File: src/rtl/wb_arb_pkg.sv
// Shared definitions for the writeback port arbiter.
// Holds the arbiter state encoding, register-file addressing constants and
// the layout of one queued MDU result ({addr, data}, 37 bits).
package wb_arb_pkg;

    typedef enum logic {
        ST_NORMAL = 1'b0,
        ST_FORCE  = 1'b1
    } arb_state_t;

    localparam logic [4:0]  REG_ZERO = 5'd0;
    localparam int unsigned ADDR_W   = 5;
    localparam int unsigned DATA_W   = 32;
    localparam int unsigned ENTRY_W  = ADDR_W + DATA_W;

    typedef struct packed {
        logic [ADDR_W-1:0] addr;
        logic [DATA_W-1:0] data;
    } wb_entry_t;

endpackage

File: src/rtl/wb_result_fifo.sv
// Synchronous FIFO buffering MDU results until the regfile write port is free.
// Ports:
//   clk, rst_n      clock, asynchronous active-low reset (empties the FIFO)
//   push, push_data write an entry at the tail (ignored when full)
//   pop,  pop_data  remove the head entry; pop_data always shows the head
//   full, empty     occupancy flags
//   count           number of stored entries (clog2(DEPTH)+1 bits)
module wb_result_fifo
    import wb_arb_pkg::*;
#(
    parameter int unsigned DEPTH = 4,
    parameter int unsigned WIDTH = ENTRY_W
) (
    input  logic                     clk,
    input  logic                     rst_n,
    input  logic                     push,
    input  logic [WIDTH-1:0]         push_data,
    input  logic                     pop,
    output logic [WIDTH-1:0]         pop_data,
    output logic                     full,
    output logic                     empty,
    output logic [$clog2(DEPTH):0]   count
);

    localparam int unsigned PTR_W = $clog2(DEPTH);
    localparam int unsigned CNT_W = PTR_W + 1;

    logic [WIDTH-1:0] mem [DEPTH];
    logic [PTR_W-1:0] wr_ptr;
    logic [PTR_W-1:0] rd_ptr;
    logic             do_push;
    logic             do_pop;

    assign full     = (count == CNT_W'(DEPTH));
    assign empty    = (count == '0);
    assign do_push  = push && !full;
    assign do_pop   = pop && !empty;
    assign pop_data = mem[rd_ptr];

    // Power-of-two depth: pointers wrap by natural overflow.
    always_ff @(posedge clk or negedge rst_n) begin
        if (!rst_n) begin
            wr_ptr <= '0;
            rd_ptr <= '0;
            count  <= '0;
        end else begin
            if (do_push) wr_ptr <= wr_ptr + PTR_W'(1);
            if (do_pop)  rd_ptr <= rd_ptr + PTR_W'(1);
            if (do_push && !do_pop)      count <= count + CNT_W'(1);
            else if (do_pop && !do_push) count <= count - CNT_W'(1);
        end
    end

    always_ff @(posedge clk) begin
        if (do_push) mem[wr_ptr] <= push_data;
    end

endmodule

File: src/rtl/wb_port_arbiter.sv
// Arbitrates the single regfile write port between the pipeline writeback
// stage and the MDU. MDU results queue in a FIFO and drain in idle cycles;
// after STARVE_MAX consecutive pipeline grants with results waiting, the
// pipeline is stalled for one cycle to force a drain.
// Ports:
//   clk, rst_n                    clock, asynchronous active-low reset
//   wb_we, wb_addr, wb_data       pipeline writeback request
//   wb_stall                      registered pipeline hold (forced drain cycle)
//   mdu_valid/addr/data, mdu_ready MDU result handshake
//   rf_we, rf_waddr, rf_wdata     registered regfile write port
//   pending                       per-register outstanding MDU write mask
//   err_waw                       sticky pipeline-overwrote-pending-register flag
module wb_port_arbiter
    import wb_arb_pkg::*;
#(
    parameter int unsigned FIFO_DEPTH = 4,
    parameter int unsigned STARVE_MAX = 8
) (
    input  logic        clk,
    input  logic        rst_n,
    input  logic        wb_we,
    input  logic [4:0]  wb_addr,
    input  logic [31:0] wb_data,
    output logic        wb_stall,
    input  logic        mdu_valid,
    input  logic [4:0]  mdu_addr,
    input  logic [31:0] mdu_data,
    output logic        mdu_ready,
    output logic        rf_we,
    output logic [4:0]  rf_waddr,
    output logic [31:0] rf_wdata,
    output logic [31:0] pending,
    output logic        err_waw
);

    localparam int unsigned CNT_W = $clog2(FIFO_DEPTH) + 1;
    localparam int unsigned SC_W  = $clog2(STARVE_MAX + 1);

    arb_state_t       state, state_next;
    logic [SC_W-1:0]  starve_cnt, starve_next;
    logic             stall_next;
    logic             pipe_req;
    logic             grant_pipe;
    logic             pop;
    logic             enq;
    logic             fifo_full;
    logic             fifo_empty;
    logic             fifo_has_data;
    logic [CNT_W-1:0] fifo_count;
    logic [ENTRY_W-1:0] head_raw;
    wb_entry_t        head;
    wb_entry_t        enq_entry;
    logic [31:0]      pending_next;

    assign pipe_req      = wb_we && (wb_addr != REG_ZERO);
    assign mdu_ready     = !fifo_full && !pending[mdu_addr];
    assign enq           = mdu_valid && mdu_ready && (mdu_addr != REG_ZERO);
    assign fifo_has_data = (fifo_count != '0);
    assign head          = wb_entry_t'(head_raw);
    assign enq_entry     = '{addr: mdu_addr, data: mdu_data};

    wb_result_fifo #(
        .DEPTH (FIFO_DEPTH),
        .WIDTH (ENTRY_W)
    ) u_fifo (
        .clk       (clk),
        .rst_n     (rst_n),
        .push      (enq),
        .push_data (enq_entry),
        .pop       (pop),
        .pop_data  (head_raw),
        .full      (fifo_full),
        .empty     (fifo_empty),
        .count     (fifo_count)
    );

    always_comb begin
        state_next  = state;
        starve_next = starve_cnt;
        stall_next  = 1'b0;
        grant_pipe  = 1'b0;
        pop         = 1'b0;
        case (state)
            ST_NORMAL: begin
                if (pipe_req) begin
                    grant_pipe = 1'b1;
                    if (!fifo_has_data) begin
                        starve_next = '0;
                    end else if (starve_cnt == SC_W'(STARVE_MAX - 1)) begin
                        // Counter holds at its ceiling; FORCE clears it.
                        state_next = ST_FORCE;
                        stall_next = 1'b1;
                    end else begin
                        starve_next = starve_cnt + SC_W'(1);
                    end
                end else begin
                    pop         = !fifo_empty;
                    starve_next = '0;
                end
            end
            ST_FORCE: begin
                pop         = !fifo_empty;
                state_next  = ST_NORMAL;
                starve_next = '0;
            end
            default: begin
                state_next  = ST_NORMAL;
                starve_next = '0;
            end
        endcase
    end

    // Enqueue requires pending[mdu_addr]==0, so set and clear never collide.
    always_comb begin
        pending_next = pending;
        if (pop) pending_next[head.addr] = 1'b0;
        if (enq) pending_next[mdu_addr]  = 1'b1;
    end

    always_ff @(posedge clk or negedge rst_n) begin
        if (!rst_n) begin
            state      <= ST_NORMAL;
            starve_cnt <= '0;
            wb_stall   <= 1'b0;
            rf_we      <= 1'b0;
            rf_waddr   <= '0;
            rf_wdata   <= '0;
            pending    <= '0;
            err_waw    <= 1'b0;
        end else begin
            state      <= state_next;
            starve_cnt <= starve_next;
            wb_stall   <= stall_next;
            pending    <= pending_next;
            rf_we      <= grant_pipe || pop;
            if (grant_pipe) begin
                rf_waddr <= wb_addr;
                rf_wdata <= wb_data;
            end else if (pop) begin
                rf_waddr <= head.addr;
                rf_wdata <= head.data;
            end
            if (grant_pipe && pending[wb_addr]) err_waw <= 1'b1;
        end
    end

endmodule

File: config.mk
export PLATFORM = asap7
export DESIGN_NAME = wb_port_arbiter
export DESIGN_NICKNAME = d
export VERILOG_FILES = /design/src/rtl/wb_arb_pkg.sv /design/src/rtl/wb_result_fifo.sv /design/src/rtl/wb_port_arbiter.sv
export SDC_FILE = /design/constraint.sdc
export NUM_CORES = 1
export LEC_CHECK = 0
export BUFFER_PORTS_ARGS = -buffer_cell BUFx4_ASAP7_75t_R
export CAP_MARGIN = 5
export CORE_MARGIN = 1
export CORE_UTILIZATION = 54
export CORNER = WC
export CTS_CLUSTER_SIZE = 30
export DETAILED_ROUTE_END_ITERATION = 16
export PLACE_DENSITY_LB_ADDON = 0.3
export SETUP_SLACK_MARGIN = 20.0
export SYNTH_ARGS = -nofsm -noshare
export SYNTH_HDL_FRONTEND = slang
export SYNTH_SLANG_ARGS = --single-unit
File: constraint.sdc
# times in ps, capacitances in fF
create_clock -name clk -period 584 [get_ports clk]
set_input_delay 87.6 -clock clk [delete_from_list [all_inputs] [get_ports clk]]
set_output_delay 87.6 -clock clk [all_outputs]
set_load 1 [all_outputs]
* Word level (Yosys, flattened, before mapping)
Memory sizes are Yosys's and may differ from the RTL's.
Cells that the tools add are included.
** Storage, ports and cells
- Register bits :: 84
- RAM bits :: 148
- Input bits :: 78
- Output and inout bits :: 73
- Memories :: 1
** Operators by class
- Add/subtract/negate cells :: 5
- $lt $le $gt $ge :: 5
- Equality and inequality tests :: 3
- Mux-type cells :: 31
- Bitwise operators :: 4
- Reductions and logical operators :: 23
** Memory list
- u_fifo.mem :: depth 4, bits a word 37, read ports 1, clocked after Yosys merged registers in 0, wr ports 1, line wb_result_fifo.sv:28 : logic [WIDTH-1:0] mem [DEPTH];
** Operators with widths (count)
- $mux W32 :: 4
- $and A32 B32 Y32 :: 1
- $not A32 Y32 :: 1
- $or A32 B32 Y32 :: 1
- $lt A5 B6 Y1 const B :: 3
- $mux W1 :: 13
- $mux W4 :: 3
- $logic_and A1 B1 Y1 :: 11
- $bmux W1 S5 :: 2
- $demux W1 S5 :: 2
- $ge A5 B1 Y1 const B :: 2
- $mux W5 :: 2
- $reduce_bool A5 Y1 :: 2
- $pmux W4 S2 :: 1
- $mux W3 :: 2
- $logic_not A1 Y1 :: 5
- $add A2 B1 Y2 const B :: 2
- $add A4 B1 Y4 const B :: 1
- $eq A4 B3 Y1 const B :: 1
- $ne A4 B4 Y1 const B :: 1
- $pmux W1 S2 :: 2
- $reduce_bool A2 Y1 :: 2
- $add A3 B1 Y3 const B :: 1
- $eq A3 B3 Y1 const B :: 1
- other kinds (5) :: 5

* Logic depth before layout (Yosys ltp)
Gate-level depths: netlist of the first run.
- Word-level depth :: 11
- Mapped depth :: 11
- Gate-level depth less buffers :: 7

* Hierarchy
From an unflattened synthesis of the first run, not the netlist that was laid out.
** Unflattened totals
- Cell total of the unflattened synthesis :: 1391
- Area total of the unflattened synthesis :: 175.222 um^2
** Modules (own cells, without submodules)
- wb_result_fifo :: instances 1, cells each 815, area each 103.708 um^2
- wb_port_arbiter :: instances 1, cells each 576, area each 71.515 um^2

* Worst setup path after synthesis of the first run
No wires, ideal clock.
- Path type :: input to register
- Start :: input mdu_addr[4]
- End :: memory u_fifo.mem[3][29] in the netlist's numbering
- Setup time :: 28.3 ps
- Arrival :: 543.1 ps
- Data required time :: 555.7 ps
- Path slack :: 12.6 ps
- Stages :: 10
- Buffers on the path :: 3
- Cells stage by stage :: BUFx3 -> INVx1 -> AND3x1 -> AO32x1 -> OR5x1 -> OR4x1 -> BUFx6f -> BUFx4f -> NAND2x1 -> OA21x2
** Between the ends
- Cells in the longest elaborated chain, start to end :: 9
- Elaborated cells between the ends (all ways) :: 10
- Those cells by class :: mux: 4; reduce/logical: 6
** Ends and longest elaborated chain
- from (decl) :: line wb_port_arbiter.sv:26 : input logic [4:0] mdu_addr,
- $bmux W1 S5 :: line wb_port_arbiter.sv:56 : assign mdu_ready = !fifo_full && !pending[mdu_addr];
- $mux W1 (implied by the code) :: line wb_port_arbiter.sv:56
- $logic_not A1 Y1 :: line wb_port_arbiter.sv:56
- $logic_and A1 B1 Y1 :: line wb_port_arbiter.sv:56
- $logic_and A1 B1 Y1 :: line wb_port_arbiter.sv:57 : assign enq = mdu_valid && mdu_ready && (mdu_addr != REG_ZERO);
- $logic_and A1 B1 Y1 (*) :: line wb_port_arbiter.sv:57
- $logic_and A1 B1 Y1 (*) :: line wb_result_fifo.sv:36 : assign do_push = push && !full;
- $mux W1 (*) :: line wb_result_fifo.sv:55 : if (do_push) mem[wr_ptr] <= push_data;
- $mux W1 (implied by the code) (*) :: line wb_result_fifo.sv:55
- to (decl) :: line wb_result_fifo.sv:28
Mark *: on every way between the ends. The rest lies on a longest branch, timed or not. The select of a mux whose other input is x is not followed.

* Final worst setup path of the first run
- Start :: register pending[21]
- End :: memory u_fifo.mem[0][28] in the netlist's numbering
** Between the ends
- Cells in the longest elaborated chain, start to end :: 9
** Ends and longest elaborated chain
- from (decl) :: line wb_port_arbiter.sv:32 : output logic [31:0] pending,
- from (signal assigned) :: line wb_port_arbiter.sv:134 : pending <= pending_next;
- $bmux W1 S5 :: line wb_port_arbiter.sv:56
- $mux W1 (implied by the code) :: line wb_port_arbiter.sv:56
- $logic_not A1 Y1 :: line wb_port_arbiter.sv:56
- $logic_and A1 B1 Y1 :: line wb_port_arbiter.sv:56
- $logic_and A1 B1 Y1 (2 in series) :: line wb_port_arbiter.sv:57
- $logic_and A1 B1 Y1 :: line wb_result_fifo.sv:36
- $mux W1 :: line wb_result_fifo.sv:55
- $mux W1 (implied by the code) :: line wb_result_fifo.sv:55
Every way passes these cells. The select of a mux whose other input is x is not followed.

==> impl_metrics.prom, run 1 <==
# TYPE chip_impl_metric gauge
chip_impl_info{name="crit_type",value="register to register"} 1
chip_impl_metric{name="p_sw",unit="mW"} 0.7011
chip_impl_metric{name="post_synth_inst_count",unit=""} 1324
chip_impl_metric{name="post-place-ws",unit="ps"} -32.60
chip_impl_metric{name="layout-area-overhead-vs-synth",unit="%"} 23.47
chip_impl_metric{name="period_minus_slack",unit="ps"} 621.4
chip_impl_metric{name="die_w",unit="microns"} 19.78
chip_impl_metric{name="dr.first_iter.drc_count",unit=""} 258
chip_impl_metric{name="maxCapViolations",unit=""} 0
chip_impl_metric{name="worst_skew_pair.late_latency",unit="ps"} 145
chip_impl_info{name="endpoint_kind",value="register"} 1
chip_impl_metric{name="finalMaxSlewViolations",unit=""} 0
chip_impl_metric{name="yosys_register_bits",unit=""} 231
chip_impl_metric{name="power_density",unit="nW/um^2"} 10190
chip_impl_metric{name="worstPathArrival",unit="ps"} 739
chip_impl_info{name="crit_path_start_kind",value="register"} 1
chip_impl_info{name="timing.hold.worst.class",value="primary input to register"} 1
chip_impl_metric{name="die_area",unit="sq um"} 391.2
chip_impl_info{name="rsz0062_at_grt",value="yes"} 1
chip_impl_metric{name="synthDominantCellAreaShare",unit=""} 0.2529
chip_impl_info{name="failing_checks",value="setup timing"} 1
chip_impl_metric{name="floorplan.initialDensity",unit=""} 0.5491
chip_impl_metric{name="finalWeightedCongestion",unit=""} 0.5908
chip_impl_metric{name="p_leak",unit="nW"} 2374
chip_impl_metric{name="globalRoutem4Util",unit=""} 0.02370
chip_impl_metric{name="globalRoutem3Util",unit=""} 0.2228
chip_impl_metric{name="fin_hold_ws",unit="ps"} 9.111
chip_impl_metric{name="cts.clk_slew.worst_paths",unit="ps"} 25
chip_impl_metric{name="setup_violations",unit=""} 147
chip_impl_metric{name="power.total",unit="mW"} 2.148
chip_impl_info{name="gr-max-usage-layer",value="M2"} 1
chip_impl_info{name="synth_top_cell_by_area",value="DFFHQNx1_ASAP7_75t_R"} 1
chip_impl_metric{name="synthDistinctLibCells",unit=""} 26
chip_impl_metric{name="io_pins",unit=""} 151
chip_impl_metric{name="internal-power",unit="mW"} 1.445
chip_impl_metric{name="clock-sinks",unit=""} 231
chip_impl_metric{name="floorplan.die.height",unit="microns"} 19.78
chip_impl_metric{name="grt_pass1_wl",unit="microns"} 5721
chip_impl_metric{name="final.setup.worst_slack",unit="ps"} -37.42
chip_impl_metric{name="slew_headroom",unit=""} 0.1119
chip_impl_metric{name="antenna_cells",unit=""} 0
chip_impl_metric{name="cp_data_required_time",unit="ps"} 702
chip_impl_metric{name="route.detailed.vias_per_inst",unit=""} 7.427
chip_impl_metric{name="firstDrtPassIters",unit=""} 4
chip_impl_metric{name="core-area",unit="sq um"} 310.8
chip_impl_metric{name="ctsLongestPathBuffers",unit=""} 3
chip_impl_metric{name="ir_worst_vdd",unit="mV"} 5.178
chip_impl_info{name="clk_root_buffer_cell",value="BUFx4_ASAP7_75t_R"} 1
chip_impl_metric{name="grt_use_m2",unit=""} 0.2699
chip_impl_metric{name="port-buffer-count",unit=""} 150
chip_impl_metric{name="finalCoreUtilization",unit=""} 0.6779
chip_impl_metric{name="synth_seq_area_share",unit=""} 0.4372
chip_impl_metric{name="p_comb_frac",unit=""} 0.493
chip_impl_metric{name="cts_inserted_buffers",unit=""} 28
chip_impl_metric{name="sequentialPowerShare",unit=""} 0.356
chip_impl_metric{name="grt_overflow",unit=""} 0
chip_impl_metric{name="vias",unit=""} 13420
chip_impl_metric{name="critical_path.max_fanout",unit=""} 8
chip_impl_metric{name="detail-route-antenna-nets",unit=""} 0
chip_impl_metric{name="clock_skew_after_layout",unit="ps"} 11.83
chip_impl_metric{name="slew_at_the_pin_closest_to_its_max_slew_limit",unit="ps"} 284.2
chip_impl_metric{name="place_hpwl",unit="microns"} 2401
chip_impl_metric{name="wirelength",unit="microns"} 3974
chip_impl_metric{name="switching_share",unit=""} 0.3264
chip_impl_metric{name="clock_power_share",unit=""} 0.150
chip_impl_metric{name="grt_max_degree",unit=""} 94
chip_impl_metric{name="synth.cell_area",unit="sq um"} 170.7
chip_impl_metric{name="grt_pass1_vias",unit=""} 11610
chip_impl_metric{name="fmax",unit="MHz"} 1609
chip_impl_info{name="run_status",value="finished, violations left"} 1
chip_impl_metric{name="track_usage",unit=""} 0.1107
chip_impl_metric{name="synth.avg_cell_area",unit="sq um"} 0.1289
chip_impl_info{name="netlist_top_cells_area",value="DFFHQNx1_ASAP7_75t_R 25%, DFFASRHQNx1_ASAP7_75t_R 18%, NAND2x1_ASAP7_75t_R 13%"} 1
chip_impl_metric{name="fin_crit_sh",unit=""} 1.064
chip_impl_metric{name="drive_gt1_frac",unit=""} 0.4270
chip_impl_metric{name="detail_route.wl_per_cell",unit="microns"} 2.199
chip_impl_info{name="clock_tree_from_tritoncts",value="built"} 1
chip_impl_metric{name="final_hold_violation_count",unit=""} 0
chip_impl_metric{name="finish.net_count",unit=""} 1733
chip_impl_metric{name="htree_num_levels",unit=""} 1
chip_impl_metric{name="rows",unit=""} 65
chip_impl_metric{name="drt_drc_violations_left",unit=""} 0
chip_impl_metric{name="yosys_warnings",unit=""} 1
[stage by stage]
step                cell area [sq um]  instances  setup TNS, ps
finish                          210.7       1807          -2988
global route                    210.7       1807          -4391
CTS                             202.8       1759         -34.44
detailed placement              188.9       1629          -3885
global placement                188.9       1629          -2828
floorplan                       175.2       1406              0
[power by group through the flow]
stage	Clock [mW]	Sequential, mW	Combinational (mW)
3_3_place_gp	0	0.774	0.965
5_1_grt	0.336	0.775	1.10
2_1_floorplan	0	0.766	0.815
4_1_cts	0.325	0.764	0.995
6_report	0.323	0.766	1.06
3_5_place_dp	0	0.775	0.973
[cells in the mapped netlist (all sizes together)]
cell / n
NAND2: 255
INV: 175
OA21: 152
DFFHQN: 148
OA211: 138
BUF: 114
DFFASRHQN: 83
AO21: 65
OR3: 55
AND3: 24
AO32: 22
NOR2: 21
OR2: 19
OAI21: 18
AND4: 9
OR4: 9
XNOR2: 6
AND2: 4
OR5: 4
AOI21: 1
NAND3: 1
TIEHI: 1
[state kept, by name (all words and copies together), names as in the netlist]
| register | count |
|---|---|
| state | 1 |
| u_fifo.count | 3 |
| pending | 32 |
| err_waw | 1 |
| rf_we | 1 |
| u_fifo.mem | 148 |
| rf_waddr | 5 |
| starve_cnt | 4 |
| u_fifo.wr_ptr | 2 |
| u_fifo.rd_ptr | 2 |
| rf_wdata | 32 |
[layer usage]
| metal | wire (microns) | vias to the layer above |
|---|---|---|
| M1 | - | 4987 |
| M2 | 1432 | 7315 |
| M3 | 1938 | 983 |
| M4 | 476 | 136 |
| M5 | 127 | 0 |
| M6 | 0 | 0 |
| M7 | 0 | - |
[final timing paths]
| kind | from | endpoint | slack (ps) | cells after the start |
|---|---|---|---|---|
| min | wb_data[16] | rf_wdata[16]$_DFFE_PN0P_ | 9 | 3 |
| max | pending[21]$_DFF_PN0_ | u_fifo.mem[0][28]$_DFFE_PP_ | -37 | 11 |
| min in group asynchronous | rst_n | err_waw$_DFFE_PN0P_ | 14 | 3 |
| max reg2reg | pending[21]$_DFF_PN0_ | u_fifo.mem[0][28]$_DFFE_PP_ | -37 | 11 |
| max in group asynchronous | rst_n | rf_wdata[19]$_DFFE_PN0P_ | 471 | 3 |
| min reg2reg | u_fifo.mem[2][36]$_DFFE_PP_ | u_fifo.mem[2][36]$_DFFE_PP_ | 97 | 2 |
[layout make-up]
cell class / count / area (sq um)
Clock buffer: 50 / 7.655
Clock inverter: 2 / 0.1166
Fill cell: 1523 / 100.1
Inverter: 175 / 7.713
Multi-Input combinational cell: 803 / 78.92
Sequential cell: 231 / 74.62
Tap cell: 130 / 3.791
Tie cell: 83 / 3.630
Timing Repair Buffer: 333 / 34.28
[repair_timing]
| item | in CTS | in global routing |
|---|---|---|
| endpoints found under the setup margin | 1 | 141 |
| hold buffers | 73 | 10 |
| hold endpoints to repair | 200 | 10 |
| pin swaps | 2 | 5 |
| gates cloned | 0 | 16 |
| setup buffers | 5 | 22 |
| resized for setup | 15 | 77 |
[critical path, cell delays in order (launching register included)]
cell and delay [ps]:
DFFASRHQNx1_ASAP7_75t_R 96, NAND2x1_ASAP7_75t_R 18, OA211x2_ASAP7_75t_R 56, OA21x2_ASAP7_75t_R 37, OR5x1_ASAP7_75t_R 81, BUFx2_ASAP7_75t_R 38, BUFx2_ASAP7_75t_R 34, OR4x2_ASAP7_75t_R 101
BUFx6f_ASAP7_75t_R 43, BUFx6f_ASAP7_75t_R 34, NAND2x1_ASAP7_75t_R 19, OA21x2_ASAP7_75t_R 34
[cells in the final DEF, fill, tap and decap left out, types with 65 or more instances in the layout]
| cell | count |
|---|---|
| OA211x2_ASAP7_75t_R | 138 |
| DFFHQNx1_ASAP7_75t_R | 148 |
| NAND2x1_ASAP7_75t_R | 251 |
| TIEHIx1_ASAP7_75t_R | 83 |
| BUFx4_ASAP7_75t_R | 153 |
| AO21x1_ASAP7_75t_R | 65 |
| BUFx2_ASAP7_75t_R | 129 |
| OA21x2_ASAP7_75t_R | 152 |
| INVx1_ASAP7_75t_R | 172 |
| DFFASRHQNx1_ASAP7_75t_R | 83 |
[kinds of logic (layout without fill, tap and decap cells)]
group           count (synthesis)  in the layout  synth area share
compound gates                396            396            0.2465
xor+xnor                        6              6          0.005638
buf+inv                       289            560            0.1022
flops                         231            231            0.4372
other cells                     1             83         0.0002563
simple gates                  401            401            0.2082
Power figures use the tool's default switching activity.
==> run 2, diff against run 1 <==
--- a/config.mk
+++ b/config.mk
@@ -14,6 +14,7 @@
 export DETAILED_ROUTE_END_ITERATION = 16
 export PLACE_DENSITY_LB_ADDON = 0.3
 export SETUP_SLACK_MARGIN = 20.0
+export SKIP_CTS_REPAIR_TIMING = 1
 export SYNTH_ARGS = -nofsm -noshare
 export SYNTH_HDL_FRONTEND = slang
 export SYNTH_SLANG_ARGS = --single-unit
==> run 2 against run 1 <==
Compared with the run above:
- the flow still finishes with violations (setup timing)
- highest routed layer unchanged
- sequential power about the same
- sequential share of layout area up 0.77 points
- die area unchanged
- power down 1.9%
- register-to-register slack better by 6 ps
- combinational power down 4%
- hold slack better by 0.76 ps
- count of clock-buffer cells in the layout unchanged
- fmax down 1.4%
- global-route usage down 0.26 points
==> impl_metrics.prom, run 2 (synthesized netlist as in run 1, its figures left out) <==
# TYPE chip_impl_metric gauge
chip_impl_metric{name="io_pins",unit=""} 151
chip_impl_info{name="layout_commonest_cell",value="NAND2x1_ASAP7_75t_R"} 1
chip_impl_metric{name="detail-route-antenna-nets",unit=""} 0
chip_impl_metric{name="firstDrtPassIters",unit=""} 4
chip_impl_metric{name="die_w",unit="microns"} 19.78
chip_impl_metric{name="critical_path.max_fanout",unit=""} 3
chip_impl_metric{name="worst_skew_pair.late_latency",unit="ps"} 145
chip_impl_metric{name="cp_data_required_time",unit="ps"} 496
chip_impl_metric{name="drive_gt1_frac",unit=""} 0.4170
chip_impl_metric{name="grt_max_degree",unit=""} 94
chip_impl_metric{name="final.setup.worst_slack",unit="ps"} -46.20
chip_impl_metric{name="rows",unit=""} 65
chip_impl_metric{name="switching_share",unit=""} 0.3262
chip_impl_metric{name="worst-path-buf-inv",unit=""} 2
chip_impl_metric{name="p_comb_frac",unit=""} 0.484
chip_impl_metric{name="grt_pass1_wl",unit="microns"} 5567
chip_impl_metric{name="r2r_slack",unit="ps"} -31
chip_impl_metric{name="p_sw",unit="mW"} 0.6876
chip_impl_metric{name="htree_num_levels",unit=""} 1
chip_impl_metric{name="route.detailed.vias_per_inst",unit=""} 7.319
chip_impl_metric{name="grt_overflow",unit=""} 0
chip_impl_info{name="worstPathCellList",value="NAND2x1 > OA211x2 > OA211x2 > OR5x1 > BUFx3 > NOR2x2 > BUFx6f"} 1
chip_impl_metric{name="sequentialPowerShare",unit=""} 0.363
chip_impl_metric{name="die_area",unit="sq um"} 391.2
chip_impl_metric{name="period_minus_slack",unit="ps"} 630.2
chip_impl_metric{name="finalMaxSlewViolations",unit=""} 0
chip_impl_metric{name="finish.net_count",unit=""} 1713
chip_impl_metric{name="maxCapViolations",unit=""} 0
chip_impl_metric{name="antenna_cells",unit=""} 0
chip_impl_metric{name="slew_at_the_pin_closest_to_its_max_slew_limit",unit="ps"} 251.0
chip_impl_metric{name="place_hpwl",unit="microns"} 2401
chip_impl_metric{name="internal-power",unit="mW"} 1.418
chip_impl_metric{name="worstPathArrival",unit="ps"} 543
chip_impl_metric{name="drt_drc_violations_left",unit=""} 0
chip_impl_info{name="endpoint_kind",value="primary output"} 1
chip_impl_info{name="slowest_cell_on_crit_path",value="DFFASRHQNx1_ASAP7_75t_R"} 1
chip_impl_metric{name="p_leak",unit="nW"} 2242
chip_impl_metric{name="dr.first_iter.drc_count",unit=""} 311
chip_impl_metric{name="clock-sinks",unit=""} 231
chip_impl_metric{name="finalCoreUtilization",unit=""} 0.6634
chip_impl_metric{name="ir_worst_vdd",unit="mV"} 5.027
chip_impl_info{name="largestRegisters",value="u_fifo.mem: 148 flops, pending: 32 flops, rf_wdata: 32 flops"} 1
chip_impl_metric{name="layout-area-overhead-vs-synth",unit="%"} 20.83
chip_impl_metric{name="fin_crit_sh",unit=""} 1.079
chip_impl_metric{name="finalWeightedCongestion",unit=""} 0.5908
chip_impl_metric{name="cts.clk_slew.worst_paths",unit="ps"} 25
chip_impl_metric{name="crit_path_max_incr_delay",unit="ps"} 99
chip_impl_metric{name="largest_reg_flops",unit=""} 148
chip_impl_metric{name="fmax",unit="MHz"} 1587
chip_impl_info{name="crit_type",value="register to primary output"} 1
chip_impl_metric{name="ctsLongestPathBuffers",unit=""} 3
chip_impl_info{name="crit_path_start_kind",value="register"} 1
chip_impl_info{name="mostFrequentLayoutCells",value="255 x NAND2x1_ASAP7_75t_R, 173 x INVx1_ASAP7_75t_R, 154 x BUFx4_ASAP7_75t_R"} 1
chip_impl_metric{name="vias",unit=""} 13080
chip_impl_metric{name="grt_pass1_vias",unit=""} 11210
chip_impl_info{name="clock_tree_from_tritoncts",value="built"} 1
chip_impl_metric{name="clock_power_share",unit=""} 0.153
chip_impl_info{name="registers.top_by_ff_count",value="u_fifo.mem"} 1
chip_impl_metric{name="floorplan.die.height",unit="microns"} 19.78
chip_impl_metric{name="power_density",unit="nW/um^2"} 10220
chip_impl_metric{name="final_hold_violation_count",unit=""} 0
chip_impl_info{name="timing.hold.worst.class",value="primary input to register"} 1
chip_impl_info{name="clk_root_buffer_cell",value="BUFx4_ASAP7_75t_R"} 1
chip_impl_info{name="rsz0062_at_grt",value="yes"} 1
chip_impl_metric{name="power.total",unit="mW"} 2.108
chip_impl_metric{name="wirelength",unit="microns"} 3804
chip_impl_metric{name="cts_inserted_buffers",unit=""} 28
chip_impl_metric{name="setup_violations",unit=""} 91
chip_impl_metric{name="floorplan.initialDensity",unit=""} 0.5491
chip_impl_metric{name="clock_skew_after_layout",unit="ps"} 12.19
chip_impl_metric{name="slew_headroom",unit=""} 0.2156
chip_impl_info{name="timing.critical_path.max_delay_family",value="simple AND/OR/NAND/NOR gates"} 1
chip_impl_metric{name="track_usage",unit=""} 0.1081
chip_impl_metric{name="detail_route.wl_per_cell",unit="microns"} 2.129
chip_impl_metric{name="core-area",unit="sq um"} 310.8
chip_impl_info{name="cpMostUsedCell",value="OA211x2_ASAP7_75t_R"} 1
chip_impl_metric{name="post-place-ws",unit="ps"} -32.60
chip_impl_info{name="failing_checks",value="setup timing"} 1
chip_impl_info{name="run_status",value="finished, violations left"} 1
chip_impl_metric{name="port-buffer-count",unit=""} 150
==> run 2: power groups by stage <==
stage | registers (mW) | clock network (mW) | logic [mW]
2_1_floorplan | 0.766 | 0 | 0.815
3_3_place_gp | 0.774 | 0 | 0.965
3_5_place_dp | 0.775 | 0 | 0.973
4_1_cts | 0.764 | 0.325 | 0.978
5_1_grt | 0.774 | 0.336 | 1.07
6_report | 0.765 | 0.322 | 1.02
==> run 2: worst reg2reg max path: stages (launching register included) <==
cell                     delay [ps]
DFFASRHQNx1_ASAP7_75t_R          99
NAND2x1_ASAP7_75t_R              20
OA211x2_ASAP7_75t_R              58
OA211x2_ASAP7_75t_R              48
OR5x1_ASAP7_75t_R                80
BUFx2_ASAP7_75t_R                45
OR4x2_ASAP7_75t_R                96
BUFx6f_ASAP7_75t_R               60
NAND2x1_ASAP7_75t_R              51
OA21x2_ASAP7_75t_R               36
==> run 2: area by class of cell <==
type	instances	area, sq um
Sequential cell	231	74.62
Clock inverter	2	0.1166
Timing Repair Buffer	313	29.98
Multi-Input combinational cell	803	78.73
Clock buffer	50	7.655
Inverter	175	7.698
Tie cell	83	3.630
Fill cell	1565	104.6
Tap cell	130	3.791
==> run 2: worst paths after layout <==
check / from / cells past startpoint / end
min in group asynchronous: rst_n / 4 / starve_cnt[2]$_DFFE_PN0P_
hold / removal: wb_data[16] / 3 / rf_wdata[16]$_DFFE_PN0P_
setup / recovery: pending[7]$_DFF_PN0_ / 7 / mdu_ready
hold reg to reg: u_fifo.mem[2][36]$_DFFE_PP_ / 2 / u_fifo.mem[2][36]$_DFFE_PP_
max in group asynchronous: rst_n / 4 / rf_wdata[24]$_DFFE_PN0P_
setup reg to reg: pending[7]$_DFF_PN0_ / 9 / u_fifo.mem[2][9]$_DFFE_PP_
==> run 2: layer usage <==
metal  up-vias  wire length [microns]  global-route usage
M7           -                      0                   0
M6           0                      0                   0
M5           0                    129             0.02664
M4         133                    457             0.02481
M3         917                   1834              0.2125
M2        7082                   1383              0.2651
M1        4947                      -                   -
==> run 2: per-stage QoR <==
stage	cells	hold slack, ps	cell area, sq um	TNS [ps]
after global placement	1629	96.05	188.9	-2828
after CTS	1681	-39.66	196.7	-89.15
after detailed placement	1629	95.96	188.9	-3885
final	1787	9.867	206.2	-1290
after floorplan	1406	59.35	175.2	0
after global routing	1787	-0.6073	206.2	-2085
==> run 3, diff against run 2 <==
==> constraint.sdc (replaced) <==
# times in ps, capacitances in fF
create_clock -name clk -period 570 [get_ports clk]
set_input_delay 85.5 -clock clk [delete_from_list [all_inputs] [get_ports clk]]
set_output_delay 85.5 -clock clk [all_outputs]
set_load 1 [all_outputs]
==> run 3 against run 2 <==
Compared with the run above:
- the run still ends with setup timing unresolved
- die area did not move
- non-clock buffer count rose by 78
- count of clock-buffer cells in the layout fell by 1
- via count rose by 4.9%
- flip-flop and latch count did not move
- cell count rose by 4.5%
- global-route usage rose by 0.33 points
- sequential share of layout area fell by 1.5 points
- routed wire length rose by 8.6%
- hold slack barely moved
- critical path type unchanged
- critical endpoint unchanged
==> impl_metrics.prom, run 3 (synthesized netlist as in run 1, its figures left out) <==
# TYPE chip_impl_metric gauge
chip_impl_metric{name="place.detailed.instances",unit=""} 1652
chip_impl_info{name="timing.hold.worst.class",value="primary input to asynchronous set/reset pin"} 1
chip_impl_metric{name="final_cell_area",unit="sq um"} 215.3
chip_impl_metric{name="die_w",unit="microns"} 19.78
chip_impl_metric{name="firstDrtPassIters",unit=""} 4
chip_impl_info{name="crit_path_start_kind",value="register"} 1
chip_impl_metric{name="place_hpwl",unit="microns"} 2496
chip_impl_info{name="clock_tree_from_tritoncts",value="built"} 1
chip_impl_metric{name="cp_data_required_time",unit="ps"} 485
chip_impl_metric{name="crit_path_max_incr_delay",unit="ps"} 104
chip_impl_metric{name="seqCellArea",unit="sq um"} 74.62
chip_impl_info{name="cpMostUsedCell",value="OA211x2_ASAP7_75t_R"} 1
chip_impl_metric{name="die_area",unit="sq um"} 391.2
chip_impl_info{name="launching_point_of_the_worst_reg2reg_path",value="pending[7]$_DFF_PN0_"} 1
chip_impl_info{name="timing.critical_path.max_delay_family",value="simple AND/OR/NAND/NOR gates"} 1
chip_impl_metric{name="io_pins",unit=""} 151
chip_impl_metric{name="htree_num_levels",unit=""} 1
chip_impl_metric{name="critical_path.max_fanout",unit=""} 5
chip_impl_info{name="clk_root_buffer_cell",value="BUFx4_ASAP7_75t_R"} 1
chip_impl_metric{name="detail_route.wl_per_cell",unit="microns"} 2.212
chip_impl_metric{name="slew_at_the_pin_closest_to_its_max_slew_limit",unit="ps"} 242.2
chip_impl_metric{name="floorplan.initialDensity",unit=""} 0.5491
chip_impl_metric{name="detail-route-antenna-nets",unit=""} 0
chip_impl_metric{name="core-area",unit="sq um"} 310.8
chip_impl_info{name="registers.top_by_ff_count",value="u_fifo.mem"} 1
chip_impl_metric{name="ir_worst_vdd",unit="mV"} 4.083
chip_impl_metric{name="clock-sinks",unit=""} 231
chip_impl_metric{name="dpl_cell_area",unit="sq um"} 191.0
chip_impl_info{name="endpoint_kind",value="primary output"} 1
chip_impl_metric{name="final_hold_violation_count",unit=""} 0
chip_impl_info{name="crit_type",value="register to primary output"} 1
chip_impl_metric{name="finalWeightedCongestion",unit=""} 0.5741
chip_impl_metric{name="route.detailed.vias_per_inst",unit=""} 7.350
chip_impl_info{name="mostFrequentLayoutCells",value="234 x NAND2x1_ASAP7_75t_R, 174 x BUFx2_ASAP7_75t_R, 172 x INVx1_ASAP7_75t_R"} 1
chip_impl_info{name="worstPathCellList",value="NAND2x1 > OA211x2 > OA211x2 > OR5x1 > BUFx3 > NOR2x2 > BUFx6f"} 1
chip_impl_metric{name="drt_drc_violations_left",unit=""} 0
chip_impl_info{name="r2r-end",value="u_fifo.mem[1][9]$_DFFE_PP_"} 1
chip_impl_metric{name="drive_gt1_frac",unit=""} 0.4571
chip_impl_metric{name="r2r_slack",unit="ps"} -42
chip_impl_info{name="run_status",value="finished, violations left"} 1
chip_impl_info{name="slowest_cell_on_crit_path",value="DFFASRHQNx1_ASAP7_75t_R"} 1
chip_impl_metric{name="wirelength",unit="microns"} 4130
chip_impl_metric{name="layout-area-overhead-vs-synth",unit="%"} 26.18
chip_impl_metric{name="period_minus_slack",unit="ps"} 638.9
chip_impl_metric{name="worstPathArrival",unit="ps"} 553
chip_impl_metric{name="worst_skew_pair.late_latency",unit="ps"} 149
chip_impl_metric{name="grt_pass1_wl",unit="microns"} 5739
chip_impl_metric{name="grt_max_degree",unit=""} 72
chip_impl_metric{name="num-fill-cells",unit=""} 1593
chip_impl_metric{name="finalMaxSlewViolations",unit=""} 0
chip_impl_metric{name="slew_headroom",unit=""} 0.2431
chip_impl_metric{name="dr.first_iter.drc_count",unit=""} 354
chip_impl_metric{name="final_cells",unit=""} 1867
chip_impl_metric{name="cts.clk_slew.worst_paths",unit="ps"} 23
chip_impl_metric{name="p_leak",unit="nW"} 2429
chip_impl_metric{name="worst-path-buf-inv",unit=""} 2
chip_impl_metric{name="fmax",unit="MHz"} 1565
chip_impl_metric{name="floorplan.die.height",unit="microns"} 19.78
chip_impl_metric{name="multiInputGateArea",unit="sq um"} 79.97
chip_impl_metric{name="grt_overflow",unit=""} 0
chip_impl_metric{name="port-buffer-count",unit=""} 150
chip_impl_metric{name="maxCapViolations",unit=""} 0
chip_impl_metric{name="antenna_cells",unit=""} 0
chip_impl_metric{name="finalCoreUtilization",unit=""} 0.6928
chip_impl_metric{name="fin_crit_sh",unit=""} 1.121
chip_impl_metric{name="track_usage",unit=""} 0.1114
chip_impl_info{name="largestRegisters",value="u_fifo.mem: 148 flops, pending: 32 flops, rf_wdata: 32 flops"} 1
chip_impl_metric{name="setup_violations",unit=""} 135
chip_impl_metric{name="clock_skew_after_layout",unit="ps"} 12.88
chip_impl_metric{name="vias",unit=""} 13720
chip_impl_metric{name="finish.net_count",unit=""} 1792
chip_impl_metric{name="rows",unit=""} 65
chip_impl_info{name="failing_checks",value="setup timing"} 1
chip_impl_metric{name="largest_reg_flops",unit=""} 148
chip_impl_metric{name="cts_inserted_buffers",unit=""} 29
chip_impl_info{name="layout_commonest_cell",value="NAND2x1_ASAP7_75t_R"} 1
chip_impl_metric{name="reg2regPathDepth",unit=""} 11
chip_impl_metric{name="ctsLongestPathBuffers",unit=""} 3
chip_impl_metric{name="power_density",unit="nW/um^2"} 10250
chip_impl_info{name="rsz0062_at_grt",value="yes"} 1
chip_impl_metric{name="final.setup.worst_slack",unit="ps"} -68.92
chip_impl_metric{name="grt_pass1_vias",unit=""} 11510
-- run 3: worst max path at each step --
stage	start	end	slack [ps]	cells past startpoint
after floorplan	mdu_addr[0]	u_fifo.mem[1][3]$_DFFE_PP_	13	11
after global placement	mdu_addr[0]	u_fifo.mem[1][5]$_DFFE_PP_	-34	10
after detailed placement	mdu_addr[0]	u_fifo.mem[1][4]$_DFFE_PP_	-39	10
after CTS	pending[23]$_DFF_PN0_	mdu_ready	-103	7
after global routing	pending[7]$_DFF_PN0_	mdu_ready	-82	7
final	pending[7]$_DFF_PN0_	mdu_ready	-69	7
-- run 3: layer usage --
layer / wire length, microns / track usage
M4: 541 / 0.02391
M7: 0 / 0
M3: 2046 / 0.2263
M6: 0 / 0
M5: 140 / 0.02790
M2: 1402 / 0.2654
-- run 3: layout make-up --
| class | count | area share |
|---|---|---|
| inverter | 175 | 0.03575 |
| timing repair buffer | 391 | 0.1777 |
| multi-input combinational | 803 | 0.3714 |
| clock buffer | 49 | 0.03257 |
| sequential | 231 | 0.3465 |
| tap | 130 | 0.01760 |
| tie | 83 | 0.01686 |
| clock inverter | 5 | 0.001693 |
-- run 3: power by group --
part	leakage [nW]	internal [mW]	switching, mW
Sequential	682	0.669	0.121
Combinational	1620	0.627	0.473
Clock	131	0.178	0.137
-- run 3: per-stage QoR --
step | hold WS [ps] | power, mW | TNS, ps | setup slack, ps
6_report | 9.820 | 2.208 | -3092 | -68.92
3_3_place_gp | 96.13 | 1.790 | -3984 | -33.55
4_1_cts | -27.54 | 2.112 | -103.1 | -103.1
3_5_place_dp | 95.87 | 1.802 | -4604 | -38.95
2_1_floorplan | 57.25 | 1.621 | 0 | 13.31
5_1_grt | 1.527 | 2.278 | -3816 | -81.76
